--- config.mk ---
export PLATFORM = asap7
export DESIGN_NAME = ebus_pi_agent
export DESIGN_NICKNAME = d
export VERILOG_FILES = /design/src/rtl/ebus_pi_pkg.sv /design/src/rtl/ebus_pi_agent_pi_pend_ctr.sv /design/src/rtl/ebus_pi_agent.sv
export SDC_FILE = /design/constraint.sdc
export NUM_CORES = 1
export LEC_CHECK = 0
export BUFFER_PORTS_ARGS = -buffer_cell BUFx2_ASAP7_75t_R
export CORE_AREA = 1 1 7.2 8
export CORNER = TC
export DETAILED_ROUTE_END_ITERATION = 6
export DIE_AREA = 0 0 8.2 9
export GPL_ROUTABILITY_DRIVEN = 0
export HOLD_SLACK_MARGIN = 8.0
export PLACE_DENSITY = 0.75
export SYNTH_ARGS = -nofsm -noshare
export SYNTH_HDL_FRONTEND = slang
export SYNTH_HIERARCHICAL = 1
export SYNTH_MINIMUM_KEEP_SIZE = 0
export SYNTH_SLANG_ARGS = --single-unit
--- constraint.sdc ---
# times in ps, capacitances in fF
create_clock -name clk -period 320 [get_ports clk]
set_clock_uncertainty 10 [all_clocks]
set_input_delay 0 -clock clk [delete_from_list [all_inputs] [get_ports clk]]
set_output_delay 0 -clock clk [all_outputs]
set_load 5 [all_outputs]
--- src/rtl/ebus_pi_pkg.sv ---
// Shared definitions for the EBUS priority-interrupt agent: FSM states,
// EBUS function codes and PI function codes carried during SELECT.
package ebus_pi_pkg;

  typedef enum logic [2:0] {
    ST_IDLE,
    ST_POLL,
    ST_SEL,
    ST_XFER,
    ST_WAITREL
  } pi_state_t;

  localparam logic [2:0] EBUS_FUNC_POLL   = 3'b001;
  localparam logic [2:0] EBUS_FUNC_SELECT = 3'b010;

  localparam logic [2:0] PI_FN_READ_VECTOR = 3'b001;
  localparam logic [2:0] PI_FN_CLEAR       = 3'b010;

  // Only completed READ_VECTOR and CLEAR services retire a pending interrupt.
  function automatic logic fn_retires(input logic [2:0] fn);
    return (fn == PI_FN_READ_VECTOR) || (fn == PI_FN_CLEAR);
  endfunction

endpackage

--- src/rtl/ebus_pi_agent_pi_pend_ctr.sv ---
// Saturating 2-bit up/down pending-interrupt counter with synchronous clear.
module pi_pend_ctr (
  input  logic       clk,
  input  logic       rst_n,
  input  logic       clr,
  input  logic       inc,
  input  logic       dec,
  output logic [1:0] count
);

  always_ff @(posedge clk) begin
    if (!rst_n) begin
      count <= '0;
    end else if (clr) begin
      count <= '0;
    end else if (inc && !dec) begin
      if (count != 2'd3) count <= count + 2'd1;
    end else if (dec && !inc) begin
      if (count != 2'd0) count <= count - 2'd1;
    end
  end

endmodule

--- src/rtl/ebus_pi_agent.sv ---
// Device-side EBUS PI agent: requests, answers POLL, serves SELECT/XFER.
// Optional watchdog enabled by defining PI_AGENT_TIMEOUT_EN.
module ebus_pi_agent
  import ebus_pi_pkg::*;
#(
  parameter int unsigned PHY_NO  = 0,
  parameter logic [35:0] VECTOR  = 36'o0,
  parameter int unsigned TMO_CYC = 255
) (
  input  logic        clk,
  input  logic        RESET_N,
  input  logic        dev_irq,
  input  logic        cono_wr,
  input  logic [0:17] cono_data,
  input  logic        ebus_demand,
  input  logic [0:2]  ebus_func,
  input  logic [0:2]  ebus_pi_lvl,
  input  logic [0:35] ebus_data_in,
  output logic [1:7]  pi_out,
  output logic [0:35] ebus_data_out,
  output logic        ebus_drive,
  output logic        ebus_xfer,
  output logic [0:2]  pia,
  output logic [0:1]  pending,
  output logic        tmo
);

  localparam logic [3:0] PHY = 4'(PHY_NO);

  pi_state_t  state, state_n;
  logic [2:0] pia_q;
  logic       en_q;
  logic [2:0] fn_q;
  logic [1:0] pend_cnt;
  logic       cono_clr;
  logic       req;
  logic       dec;
  logic       sel_hit;
  logic       tmo_hit;
  logic       unused_bits;

  assign unused_bits = ^{cono_data[0:12], ebus_data_in[0:2], ebus_data_in[6],
                         ebus_data_in[11:35]};

  assign cono_clr = cono_wr && cono_data[13];
  assign sel_hit  = ebus_demand && (ebus_func == EBUS_FUNC_SELECT) &&
                    (ebus_data_in[7:10] == PHY);
  assign req      = en_q && (pend_cnt != 2'd0) && (pia_q != 3'd0) &&
                    ((state == ST_IDLE) || (state == ST_POLL));
  assign pia      = pia_q;
  assign pending  = pend_cnt;

  pi_pend_ctr u_pend (
    .clk   (clk),
    .rst_n (RESET_N),
    .clr   (cono_clr),
    .inc   (dev_irq),
    .dec   (dec),
    .count (pend_cnt)
  );

  // CONO is accepted in any state; the state term in req defers its effect.
  always_ff @(posedge clk) begin
    if (!RESET_N) begin
      state <= ST_IDLE;
      pia_q <= '0;
      en_q  <= 1'b0;
      fn_q  <= '0;
    end else begin
      state <= state_n;
      if (cono_wr) begin
        pia_q <= cono_data[15:17];
        en_q  <= cono_data[14];
      end
      if ((state == ST_POLL) && sel_hit) fn_q <= ebus_data_in[3:5];
    end
  end

  always_comb begin
    state_n       = state;
    dec           = 1'b0;
    ebus_xfer     = 1'b0;
    ebus_drive    = 1'b0;
    ebus_data_out = '0;
    case (state)
      ST_IDLE: begin
        if (ebus_demand && (ebus_func == EBUS_FUNC_POLL) &&
            (ebus_pi_lvl == pia_q) && req)
          state_n = ST_POLL;
      end
      ST_POLL: begin
        ebus_drive            = 1'b1;
        ebus_data_out[PHY_NO] = 1'b1;
        if (!ebus_demand)                        state_n = ST_IDLE;
        else if (ebus_func == EBUS_FUNC_SELECT)  state_n = sel_hit ? ST_SEL : ST_IDLE;
      end
      ST_SEL: state_n = ST_XFER;
      ST_XFER: begin
        ebus_xfer  = 1'b1;
        ebus_drive = 1'b1;
        if (fn_q == PI_FN_READ_VECTOR) ebus_data_out = VECTOR;
        if (!ebus_demand) begin
          state_n = ST_WAITREL;
          dec     = fn_retires(fn_q);
        end
      end
      ST_WAITREL: state_n = ST_IDLE;
      default:    state_n = ST_IDLE;
    endcase
    if (tmo_hit) begin
      state_n = ST_WAITREL;
      dec     = 1'b0;
    end
  end

  always_comb begin
    pi_out = '0;
    for (int unsigned i = 1; i <= 7; i++)
      if (req && (pia_q == 3'(i))) pi_out[i] = 1'b1;
  end

`ifdef PI_AGENT_TIMEOUT_EN
  logic [7:0] tmo_cnt;
  logic       tmo_q;

  assign tmo_hit = ((state == ST_POLL) || (state == ST_XFER)) &&
                   (tmo_cnt == 8'(TMO_CYC));
  assign tmo     = tmo_q;

  // Counter holds through SEL so the whole service is bounded.
  always_ff @(posedge clk) begin
    if (!RESET_N) begin
      tmo_cnt <= '0;
      tmo_q   <= 1'b0;
    end else begin
      if (state == ST_IDLE)                             tmo_cnt <= '0;
      else if ((state == ST_POLL) || (state == ST_XFER)) tmo_cnt <= tmo_cnt + 8'd1;
      if (cono_clr)     tmo_q <= 1'b0;
      else if (tmo_hit) tmo_q <= 1'b1;
    end
  end
`else
  logic unused_tmo;
  assign unused_tmo = ^8'(TMO_CYC);
  assign tmo_hit    = 1'b0;
  assign tmo        = 1'b0;
`endif

endmodule

Word level (Yosys, flattened, before mapping)
Index checks and enable logic that the tools add are counted.
{"block": "totals", "register_bits": 12, "inputBits": 65, "output_inout_bits": 51, "wordCells": 83}
{"block": "op_classes", "add_sub_neg": 2, "eq_ne": 20, "mux": 22, "n_bitwise": 1, "reduce_logical": 33}
{"operator": "$logic_and A1 B1 Y1", "n": 19}
{"operator": "$eq A3 B2 Y1 const B", "n": 6}
{"operator": "$eq A3 B1 Y1 const B", "n": 4}
{"operator": "$eq A3 B3 Y1 const B", "n": 4}
{"operator": "$mux W1", "n": 12}
{"operator": "$mux W3", "n": 4}
{"operator": "$pmux W3 S4", "n": 1}
{"operator": "$mux W2", "n": 5}
{"operator": "$ne A2 B2 Y1 const B", "n": 3}
{"operator": "$reduce_and A3 Y1", "n": 2}
{"operator": "$reduce_bool A2 Y1", "n": 3}
{"operator": "$logic_not A4 Y1", "n": 1}
{"operator": "$reduce_or A2 Y1", "n": 2}
{"operator": "$eq A3 B3 Y1", "n": 1}
{"operator": "$logic_not A3 Y1", "n": 1}
{"operator": "$ne A3 B2 Y1 const B", "n": 1}
{"operator": "$reduce_bool A3 Y1", "n": 1}
{"operator": "$add A2 B1 Y2 const B", "n": 1}
{"operator": "$logic_not A1 Y1", "n": 2}
{"operator": "$logic_or A1 B1 Y1", "n": 2}
{"operator": "$ne A2 B1 Y1 const B", "n": 1}
{"operator": "$sub A2 B1 Y2 const B", "n": 1}
{"operator": "$not A1 Y1", "n": 1}

Depth between registers and ports, before layout
Gate-level depths: netlist of run 1.
{"block": "logic_depth", "depth_word": 8, "mapped_depth": 7, "ltp_nobuf": 7}

Cells and area by module
The synthesis of run 1 kept the hierarchy.
{"mod": "ebus_pi_agent", "n_inst": 1, "cells_per_inst": 116, "area_each_um2": 11.941, "seq_area_each_um2": 2.916}
{"mod": "pi_pend_ctr", "n_inst": 1, "cells_per_inst": 16, "area_each_um2": 1.837, "seq_area_each_um2": 0.583}

Least setup slack after synthesis of run 1
Ideal clock, no wire load.
{"block": "synth_path", "path_kind": "register to register", "startpoint": "register state[0]", "endpoint": "register u_pend.count[0]", "setup_time_ps": 20.1, "arrival_ps": 253.3, "required_ps": 289.9, "slack_ps": 36.6, "stages_incl_launch_ff": 8, "n_path_buf": 0, "synth_period_minus_slack_ps": 283.4, "path_cell_list": "DFFHQNx1 INVx1 AND3x1 AND4x1 INVx2 OAI21x1 OA211x2 OA211x2"}
{"block": "synth_via", "elab_chain_cells": 6, "word_cells_on_any_way": 10, "classes_between": "2 x eq/ne; 2 x mux; 6 x reduce/logical"}
{"element": "from (decl)", "line_no": "ebus_pi_agent.sv:30", "rtl": "pi_state_t state, state_n;"}
{"element": "from (signal assigned)", "line_no": "ebus_pi_agent.sv:70", "rtl": "state <= state_n;"}
{"element": "$eq A3 B2 Y1 *", "line_no": "ebus_pi_agent.sv:85", "rtl": "case (state)"}
{"element": "$mux W1 *", "line_no": "ebus_pi_agent.sv:85"}
{"element": "via dec", "line_no": "ebus_pi_agent.sv:37", "rtl": "logic dec;"}
{"element": "$logic_not A1 Y1", "line_no": "ebus_pi_agent_pi_pend_ctr.sv:16", "rtl": "end else if (inc && !dec) begin"}
{"element": "$logic_and A1 B1 Y1", "line_no": "ebus_pi_agent_pi_pend_ctr.sv:16"}
{"element": "$ne A2 B2 Y1 (no source line) / $reduce_bool A2 Y1 (equally long branches)"}
{"element": "$reduce_and A3 Y1 (no source line)"}
{"element": "to (signal assigned)", "line_no": "ebus_pi_agent_pi_pend_ctr.sv:17", "rtl": "if (count != 2'd3) count <= count + 2'd1;"}
{"element": "to (signal assigned)", "line_no": "ebus_pi_agent_pi_pend_ctr.sv:19", "rtl": "if (count != 2'd0) count <= count - 2'd1;"}
{"element": "to (decl)", "line_no": "ebus_pi_agent_pi_pend_ctr.sv:8", "rtl": "output logic [1:0] count"}
Mark *: on every way through the listed nets, which the timed path passes. The rest lies on a longest branch.
A chain may end at the register's enable or synchronous reset.

Worst setup path in the final report of run 1
{"block": "layout_path", "startpoint": "register u_pend.count[0]", "endpoint": "output port pi_out[5] (netlist bit)"}
{"block": "layout_via", "elab_chain_cells": 6}
{"element": "$reduce_bool A2 Y1", "line_no": "ebus_pi_agent.sv:48", "rtl": "assign req = en_q && (pend_cnt != 2'd0) && (pia_q != 3'd0) &&"}
{"element": "$logic_and A1 B1 Y1 (3 in a row)", "line_no": "ebus_pi_agent.sv:48"}
{"element": "$logic_and A1 B1 Y1", "line_no": "ebus_pi_agent.sv:119", "rtl": "if (req && (pia_q == 3'(i))) pi_out[i] = 1'b1;"}
{"element": "$mux W1", "line_no": "ebus_pi_agent.sv:119"}
{"element": "to (decl)", "line_no": "ebus_pi_agent.sv:19", "rtl": "output logic [1:7] pi_out,"}
Every way passes these cells.

==> impl_metrics.yaml, run 1 <==
cts:
  postCtsSetupRepairBufs: 0
  root_buffer: "BUFx2"
  cts_made_buffers: 3
  clk_latency_ps: 41
  htreeDepth: 1
  clkTransAtPathRegs_ps: 23
  ctsResizeCount: 0
  ctsLongestPathBuffers: 2
  cts_tree: "done"
  cts_num_sinks: 12
drt:
  wl_per_cell_um: 1.21
  dr.pass1.iters: 3
  drc: 0
  wl_m3_um: 114
  routed_wirelength_um: 287
  wl_m4_um: 40
  viasPerCell: 4.86
  vias: 1153
  postRouteAntennaNets: 0
  routedLengthm2_um: 102
  drt-initial-drc-count: 27
sta:
  clock.fmax_ghz: 3.32
  rsz0062_at_grt: "no"
  slew_violations: 0
  setup_viol: 0
  fin_crit_sh: 0.940
  setup_ws_ps: 19.1
  tns_ps: 0
  fin_crit_ps: 301
  tightestPinTransition_ps: 58.4
  max_slew_margin: 0.818
  hold_viol: 0
setup_path:
  required_ps: 310
  critical_path_class: "reg2out"
  crit_chain: "INVx1 -> OR2x2 -> AND4x1 -> AND2x2 -> AND3x1 -> BUFx2"
  critical-path-top-delay-family: "simple AND/OR/NAND/NOR gates"
  slowest_stage: "DFFHQNx1"
  crit_fanout: 5
  critPathLaunchType: "register"
  crit_buf_inv: 2
  cp-end-kind: "primary output"
  cp_slowest_stage_delay_ps: 67
  arrival_ps: 291
floorplan:
  rows: 25
  start_util: 0.332
  core_um2: 41.6
  pin_count: 116
  dieArea_um2: 73.8
  die_h_um: 9
  die_w_um: 8.20
synthesis:
  synth.most_common_cell: "BUFx2"
  yosys.area.top_type_share: 0.254
  ys_top_cells_by_count: "BUFx2 (40), INVx1 (16), DFFHQNx1 (12), AND3x1 (11), OA211x2 (10)"
  yosys_warnings: 33
  synthTopCellsByArea: "DFFHQNx1 (25%), BUFx2 (21%), OA211x2 (8.5%)"
  synth_area_um2: 13.8
  yosysTopAreaCell: "DFFHQNx1"
  synth_area_per_cell_um2: 0.104
  syn_inst: 132
  ys_async_sr_fraction: 0
  synth-main-ff-cell: "DFFHQNx1"
  ys_seq_area_frac: 0.254
  synth.distinct_cells: 25
  synth.ff_latch_count: 12
placement:
  place.port_buffers: 37
  dp_hpwl_um: 236
  preCtsSetupSlack_ps: 46.2
  dp.cells: 213
power:
  p_comb_frac: 0.330
  cellPowerDensity_nw_per_um2: 6360
  clock_power_share: 0.259
  p_int_uw: 74.4
  p_leak_uw: 0.0149
  net-switching-power_uw: 41.4
  switching_share: 0.357
  power_frac_seq: 0.411
  ir_drop_mv: 1.10
cells_and_area:
  drive_above_1_share: 0.465
  instances_no_fill: 237
  nNetsFinal: 253
  diodes: 0
  areaGrowthSynthToFinish_pct: 32.1
grt:
  grt_max_degree: 10
  grt_overflow: 0
  grt_pass1_wl_um: 477
  grt_pass1_vias: 1203
  grt_usage: 0.0500
run_status:
  status: "completed"
min_path:
  hold_class: "in2reg"
flow_run:
  cap_viol_max_count: 0
-- power by group through the flow --
stage	logic [µW]	clock network, µW	registers (µW)
after floorplan	35.5	0	48.4
after global placement	34.2	0	49.4
after detailed placement	34.3	0	49.4
after CTS	37.8	30.6	47.6
after global routing	39.9	32.1	47.7
final	38.2	30.0	47.6
-- cells in the final DEF (no fill, tap or decap), types with 2 or more instances in the layout --
master	count
INVx1	16
DFFHQNx1	12
TIELOx1	36
AND5x1	2
AO21x1	3
BUFx2	60
OR4x1	2
OA21x2	3
NAND2x1	4
AND2x2	3
AND3x1	11
XOR2x2	4
OA211x2	10
OR2x2	2
OAI21x1	4
AND4x1	5
INVx2	2
-- path summary, 6_finish.rpt --
check,endpoint,slack (ps),cells after the start,from
worst max-delay path,pi_out[5],19,6,u_pend/count[0]$_SDFFE_PP0P_
worst min register to register,state[2]$_SDFFE_PN0P_,65,2,state[2]$_SDFFE_PN0P_
worst max register to register,u_pend/count[0]$_SDFFE_PP0P_,48,7,state[0]$_SDFFE_PN0P_
worst min-delay path,u_pend/count[1]$_SDFFE_PP0P_,10,4,dev_irq
-- final cells by class --
class | instances | area [µm²]
Clock buffer | 4 | 0.335
Timing Repair Buffer | 58 | 4.24
Fill cell | 250 | 23.4
Multi-Input combinational cell | 59 | 6.27
Inverter | 18 | 0.816
Tap cell | 50 | 1.46
Sequential cell | 12 | 3.50
Tie cell | 36 | 1.57
-- timing repair --
action,in CTS,in global routing
hold endpoints to repair,12,0
hold buffers,20,0
endpoints found under the setup margin,0,0
-- per-layer routing --
layer | part of all wire | track usage | up-vias
M5 | 0.10 | 0.0360 | 0
M2 | 0.36 | 0.102 | 545
M6 | 0 | 0 | 0
M7 | 0 | 0 | -
M4 | 0.14 | 0.0253 | 36
M3 | 0.40 | 0.0856 | 95
M1 | - | - | 477
-- stage by stage --
step | util | power (µW) | instance area [µm²] | hold slack (ps)
finish | 0.438 | 116 | 18.2 | 9.53
global placement | 0.395 | 83.6 | 16.4 | 25.7
detailed placement | 0.395 | 83.7 | 16.4 | 25.9
global route | 0.438 | 120 | 18.2 | 8.56
floorplan | - | 83.9 | 15.3 | -8.15
CTS | 0.438 | 116 | 18.2 | 8.14
-- cell families after synthesis --
group	share of synthesized area
AOI/OAI and AO/OA	0.168
xor gates and xnor gates	0.0582
buffers and inverters	0.288
DFF	0.254
other	0.00317
and+or+nand+nor	0.229
-- sequential cells by signal, indices dropped and copies added, names as in the netlist --
| register | cells |
|---|---|
| fn_q | 3 |
| pia | 3 |
| en_q | 1 |
| u_pend/count | 2 |
| state | 3 |
-- worst register-to-register path, stage delays in order, from the launching register on --
cell      delay [ps]
DFFHQNx1          65
INVx1             25
AND3x1            34
AND4x1            43
INVx2             17
OAI21x1           15
OA211x2           27
OA211x2           25
Note: power is estimated with default switching activity, not from simulation.
==> run 2: changes to the inputs <==
--- a/config.mk
+++ b/config.mk
@@ -6,15 +6,13 @@
 export NUM_CORES = 1
 export LEC_CHECK = 0
 export BUFFER_PORTS_ARGS = -buffer_cell BUFx2_ASAP7_75t_R
-export CORE_AREA = 1 1 7.2 8
+export CORE_AREA = 1 1 7.1 7.9
 export CORNER = TC
 export DETAILED_ROUTE_END_ITERATION = 6
-export DIE_AREA = 0 0 8.2 9
+export DIE_AREA = 0 0 8.1 8.9
 export GPL_ROUTABILITY_DRIVEN = 0
 export HOLD_SLACK_MARGIN = 8.0
-export PLACE_DENSITY = 0.75
+export PLACE_DENSITY = 0.76
 export SYNTH_ARGS = -nofsm -noshare
 export SYNTH_HDL_FRONTEND = slang
-export SYNTH_HIERARCHICAL = 1
-export SYNTH_MINIMUM_KEEP_SIZE = 0
 export SYNTH_SLANG_ARGS = --single-unit
==> impl_metrics.yaml, run 2 <==
cells_and_area:
  layout_commonest_cell: "BUFx2"
  nNetsFinal: 263
  areaGrowthSynthToFinish_pct: 38.8
  fillCellCount: 245
  mostFrequentLayoutCells: "BUFx2 (70), TIELOx1 (36), INVx1 (18)"
  diodes: 0
  drive_above_1_share: 0.474
grt:
  grt_max_degree: 10
  grt_pass1_wl_um: 452
  grt_overflow: 0
  grt_usage: 0.0490
  grt_pass1_vias: 1232
cts:
  cts_made_buffers: 3
  cts_num_sinks: 12
  clkTransAtPathRegs_ps: 20
  root_buffer: "BUFx2"
  cts_tree: "done"
  htreeDepth: 1
  ctsLongestPathBuffers: 2
  clk_latency_ps: 40
  postCtsSetupRepairBufs: 0
setup_path:
  critical_path_class: "reg2out"
  rrSetupSlack_ps: 55
  slowest_stage: "DFFHQNx1"
  crit-reg2reg-capture: "fn_q[2]$_SDFFE_PN0P_"
  r2r-start: "state[1]$_SDFFE_PN0P_"
  arrival_ps: 269
  required_ps: 310
  reg2reg_depth: 6
  crit_fanout: 5
  critPathLaunchType: "register"
  cp_slowest_stage_delay_ps: 69
  crit_chain: "AND2x2 -> OR4x2 -> OR4x1 -> INVx1 -> BUFx2"
  cp-end-kind: "primary output"
synthesis:
  synth_area_per_cell_um2: 0.105
  syn_inst: 128
  yosys_warnings: 1
  yosysTopAreaCell: "DFFHQNx1"
  synthTopCellsByArea: "DFFHQNx1 (26%), BUFx2 (20%), OA211x2 (7.8%)"
  synth.most_common_cell: "BUFx2"
  synth.distinct_cells: 21
  synth_area_um2: 13.5
  ys_top_cells_by_count: "BUFx2 (37), INVx1 (18), DFFHQNx1 (12), NAND2x1 (9), OA211x2 (9)"
  ys_seq_area_frac: 0.260
  synth.ff_latch_count: 12
  yosys.area.top_type_share: 0.260
  ys_async_sr_fraction: 0
  synth-main-ff-cell: "DFFHQNx1"
sta:
  max_slew_margin: 0.782
  tns_ps: 0
  setup_viol: 0
  fin_crit_ps: 279
  fin_hold_ws_ps: 12.8
  tightestPinTransition_ps: 69.8
  rsz0062_at_grt: "no"
  clock.fmax_ghz: 3.58
  setup_ws_ps: 41.0
  slew_violations: 0
  hold_viol: 0
  fin_crit_sh: 0.872
placement:
  dp_hpwl_um: 239
  place.port_buffers: 37
  preCtsSetupSlack_ps: 62.8
min_path:
  hold_class: "in2reg"
  worst_hold_path.endpoint: "u_pend.count[0]$_SDFFE_PP0P_"
  whs_path_depth: 5
  min_from: "dev_irq"
floorplan:
  die_h_um: 8.90
  dieArea_um2: 72.1
  rows: 25
  die_w_um: 8.10
  start_util: 0.330
  core_um2: 40.8
  pin_count: 116
power:
  p_leak_uw: 0.0152
  cellPowerDensity_nw_per_um2: 5990
  ir_drop_mv: 1.06
flow_run:
  cap_viol_max_count: 0
drt:
  vias: 1184
  dr.pass1.iters: 2
  drt-initial-drc-count: 25
  postRouteAntennaNets: 0
  viasPerCell: 4.81
  drc: 0
  routed_wirelength_um: 280
  wl_per_cell_um: 1.14
run_status:
  status: "completed"
==> run 2: cell type report <==
cell class | instances | area (µm²) | share of cell area
multi-input combinational | 57 | 5.99 | 0.321
timing repair buffer | 70 | 5.15 | 0.276
sequential | 12 | 3.50 | 0.187
tie | 36 | 1.57 | 0.0843
tap | 50 | 1.46 | 0.0781
inverter | 18 | 0.787 | 0.0422
clock buffer | 3 | 0.219 | 0.0117
==> run 2: critical path, delay by kind of cell (launching register included) <==
family / cells / cell delay [ps]
simple gates: 3 / 123
buf+inv: 2 / 36
flops: 1 / 69
==> run 2: through the flow <==
step / util / cell area, µm² / total power [µW] / instances
finish: 0.458 / 18.7 / 112 / 246
global route: 0.458 / 18.7 / 116 / 246
CTS: 0.458 / 18.7 / 112 / 246
detailed placement: 0.399 / 16.3 / 84.7 / 213
global placement: 0.399 / 16.3 / 84.5 / 213
floorplan: - / 15.0 / 85.7 / 163
==> run 2: timing repair <==
item,4_1_cts,5_1_grt
endpoints found under the setup margin,0,0
hold buffers,30,0
gates resized for setup,0,0
endpoints found under the hold margin,12,0
==> run 2: power breakdown <==
| part | internal (µW) | leakage [µW] | switching, µW | total [µW] |
|---|---|---|---|---|
| clock network | 9.68 | 0.000205 | 13.5 | 23.1 |
| registers | 45.9 | 0.00267 | 1.05 | 46.9 |
| logic | 15.4 | 0.0123 | 26.3 | 41.8 |
==> run 2: worst max-delay path by stage <==
stage,start,end,cells after the start
after floorplan,u_pend.count[1]$_SDFFE_PP0P_,state[0]$_SDFFE_PN0P_,5
after global placement,u_pend.count[1]$_SDFFE_PP0P_,state[0]$_SDFFE_PN0P_,5
after detailed placement,u_pend.count[1]$_SDFFE_PP0P_,state[0]$_SDFFE_PN0P_,5
after CTS,u_pend.count[1]$_SDFFE_PP0P_,pi_out[7],5
after global routing,u_pend.count[1]$_SDFFE_PP0P_,pi_out[1],5
final,u_pend.count[1]$_SDFFE_PP0P_,pi_out[7],5
==> run 2: cell families (layout without fill, tap and decap cells) <==
| family | Yosys count | after routing | synth area share |
|---|---|---|---|
| flops | 12 | 12 | 0.260 |
| simple gates | 36 | 36 | 0.248 |
| xor+xnor | 4 | 4 | 0.0488 |
| compound gates | 17 | 17 | 0.148 |
| other cells | 1 | 36 | 0.00325 |
| buf+inv | 58 | 91 | 0.291 |
==> run 2: metal layers <==
metal	routed length, µm	GRT usage
M2	98	0.0905
M3	114	0.0872
M4	40	0.0314
M5	27	0.0342
M6	0	0
M7	0	0
==> run 3: changes to the inputs <==
--- a/config.mk
+++ b/config.mk
@@ -12,7 +12,7 @@
 export DIE_AREA = 0 0 8.1 8.9
 export GPL_ROUTABILITY_DRIVEN = 0
 export HOLD_SLACK_MARGIN = 8.0
-export PLACE_DENSITY = 0.76
+export PLACE_DENSITY_LB_ADDON = 0.25
 export SYNTH_ARGS = -nofsm -noshare
 export SYNTH_HDL_FRONTEND = slang
 export SYNTH_SLANG_ARGS = --single-unit
==> impl_metrics.yaml, run 3 (synthesized netlist as in run 2, its figures left out) <==
power:
  p_int_uw: 71.0
  cellPowerDensity_nw_per_um2: 5990
  power_frac_seq: 0.420
  p_comb_frac: 0.376
  clock_power_share: 0.204
  p_leak_uw: 0.0152
  net-switching-power_uw: 40.9
  total_power_uw: 112
  ir_drop_mv: 0.936
  switching_share: 0.365
drt:
  wl_m3_um: 139
  wl_m4_um: 35
  postRouteAntennaNets: 0
  vias: 1171
  routed_wirelength_um: 308
  drt-initial-drc-count: 16
  routedLengthm2_um: 99
  wl_per_cell_um: 1.25
  viasPerCell: 4.76
  drc: 0
  dr.pass1.iters: 2
cts:
  clkTransAtPathRegs_ps: 21
  postCtsSetupRepairBufs: 0
  clk_latency_ps: 39
  cts_num_sinks: 12
  htreeDepth: 1
  ctsLongestPathBuffers: 2
  cts_made_buffers: 3
  root_buffer: "BUFx2"
  cts_tree: "done"
sta:
  fin_crit_ps: 281
  slew_violations: 0
  tns_ps: 0
  setup_viol: 0
  max_slew_margin: 0.785
  fin_crit_sh: 0.878
  tightestPinTransition_ps: 68.8
  hold_viol: 0
  clock.fmax_ghz: 3.56
  rsz0062_at_grt: "no"
cells_and_area:
  mostFrequentLayoutCells: "BUFx2 (70), TIELOx1 (36), INVx1 (18)"
  fillCellCount: 276
  areaGrowthSynthToFinish_pct: 38.8
  drive_above_1_share: 0.474
  layout_commonest_cell: "BUFx2"
  nNetsFinal: 263
  final_core_util: 0.458
  diodes: 0
floorplan:
  die_h_um: 8.90
  pin_count: 116
  dieArea_um2: 72.1
  start_util: 0.330
  die_w_um: 8.10
  core_um2: 40.8
  rows: 25
grt:
  grt_max_degree: 10
  grt_pass1_vias: 1225
  grt_pass1_wl_um: 490
  grt_overflow: 0
  grt_usage: 0.0532
setup_path:
  arrival_ps: 271
  crit_start: "u_pend.count[1]$_SDFFE_PP0P_"
  cp-end-kind: "primary output"
  critPathLaunchType: "register"
  r2r-start: "state[1]$_SDFFE_PN0P_"
  crit_fanout: 5
  required_ps: 310
  critical_path_class: "reg2out"
flow_run:
  cap_viol_max_count: 0
min_path:
  min_from: "dev_irq"
  hold_class: "in2reg"
placement:
  dp_hpwl_um: 263
  place.port_buffers: 37
run_status:
  status: "completed"
run 3: cell counts in the layout (fill, tap and decap cells not counted):
Identical to the previous run, type by type.
run 3: power groups by stage:
stage	registers, µW	logic (µW)	clock network (µW)
final	47.0	42.1	22.8
after global routing	47.0	43.9	24.8
after CTS	47.0	41.7	23.4
after detailed placement	48.7	36.3	0
after global placement	48.7	35.9	0
after floorplan	48.5	37.1	0
run 3: final timing paths:
check | end | slack [ps] | cells after the start
worst max-delay path | pi_out[3] | 39 | 5
worst min-delay path | u_pend.count[0]$_SDFFE_PP0P_ | 14 | 5
worst min register to register | u_pend.count[0]$_SDFFE_PP0P_ | 57 | 1
worst max register to register | fn_q[1]$_SDFFE_PN0P_ | 56 | 6
run 3: area by class of cell:
cell class                 instances  area (µm²)  area share
tap                               50        1.46      0.0781
multi-input combinational         57        5.99       0.321
sequential                        12        3.50       0.187
inverter                          18       0.787      0.0422
timing repair buffer              70        5.15       0.276
tie                               36        1.57      0.0843
clock buffer                       3       0.219      0.0117
run 3: metrics by stage:
stage | hold slack (ps) | setup WS, ps | area [µm²] | std cells
2_1_floorplan | 9.14 | 71.5 | 15.0 | 163
3_3_place_gp | 25.6 | 62.2 | 16.3 | 213
3_5_place_dp | 25.7 | 61.5 | 16.3 | 213
4_1_cts | 14.0 | 38.5 | 18.7 | 246
5_1_grt | 12.2 | 30.7 | 18.7 | 246
6_report | 14.4 | 39.0 | 18.7 | 246
run 3: layer usage:
metal / global-route usage / share of wire / vias up
M7: 0 / 0 / -
M6: 0 / 0 / 0
M5: 0.0385 / 0.11 / 0
M4: 0.0217 / 0.11 / 41
M3: 0.108 / 0.45 / 97
M2: 0.0932 / 0.32 / 545
M1: - / - / 488
run 3: worst max-delay path: stages, from the launching register on:
cell,delay (ps)
DFFHQNx1,69
AND2x2,30
OR4x2,53
OR4x1,41
INVx1,9
BUFx2,27
run 3: what timing repair did:
item,4_1_cts,5_1_grt
hold buffers,30,0
endpoints found under the hold margin,12,0
gates resized for setup,0,0
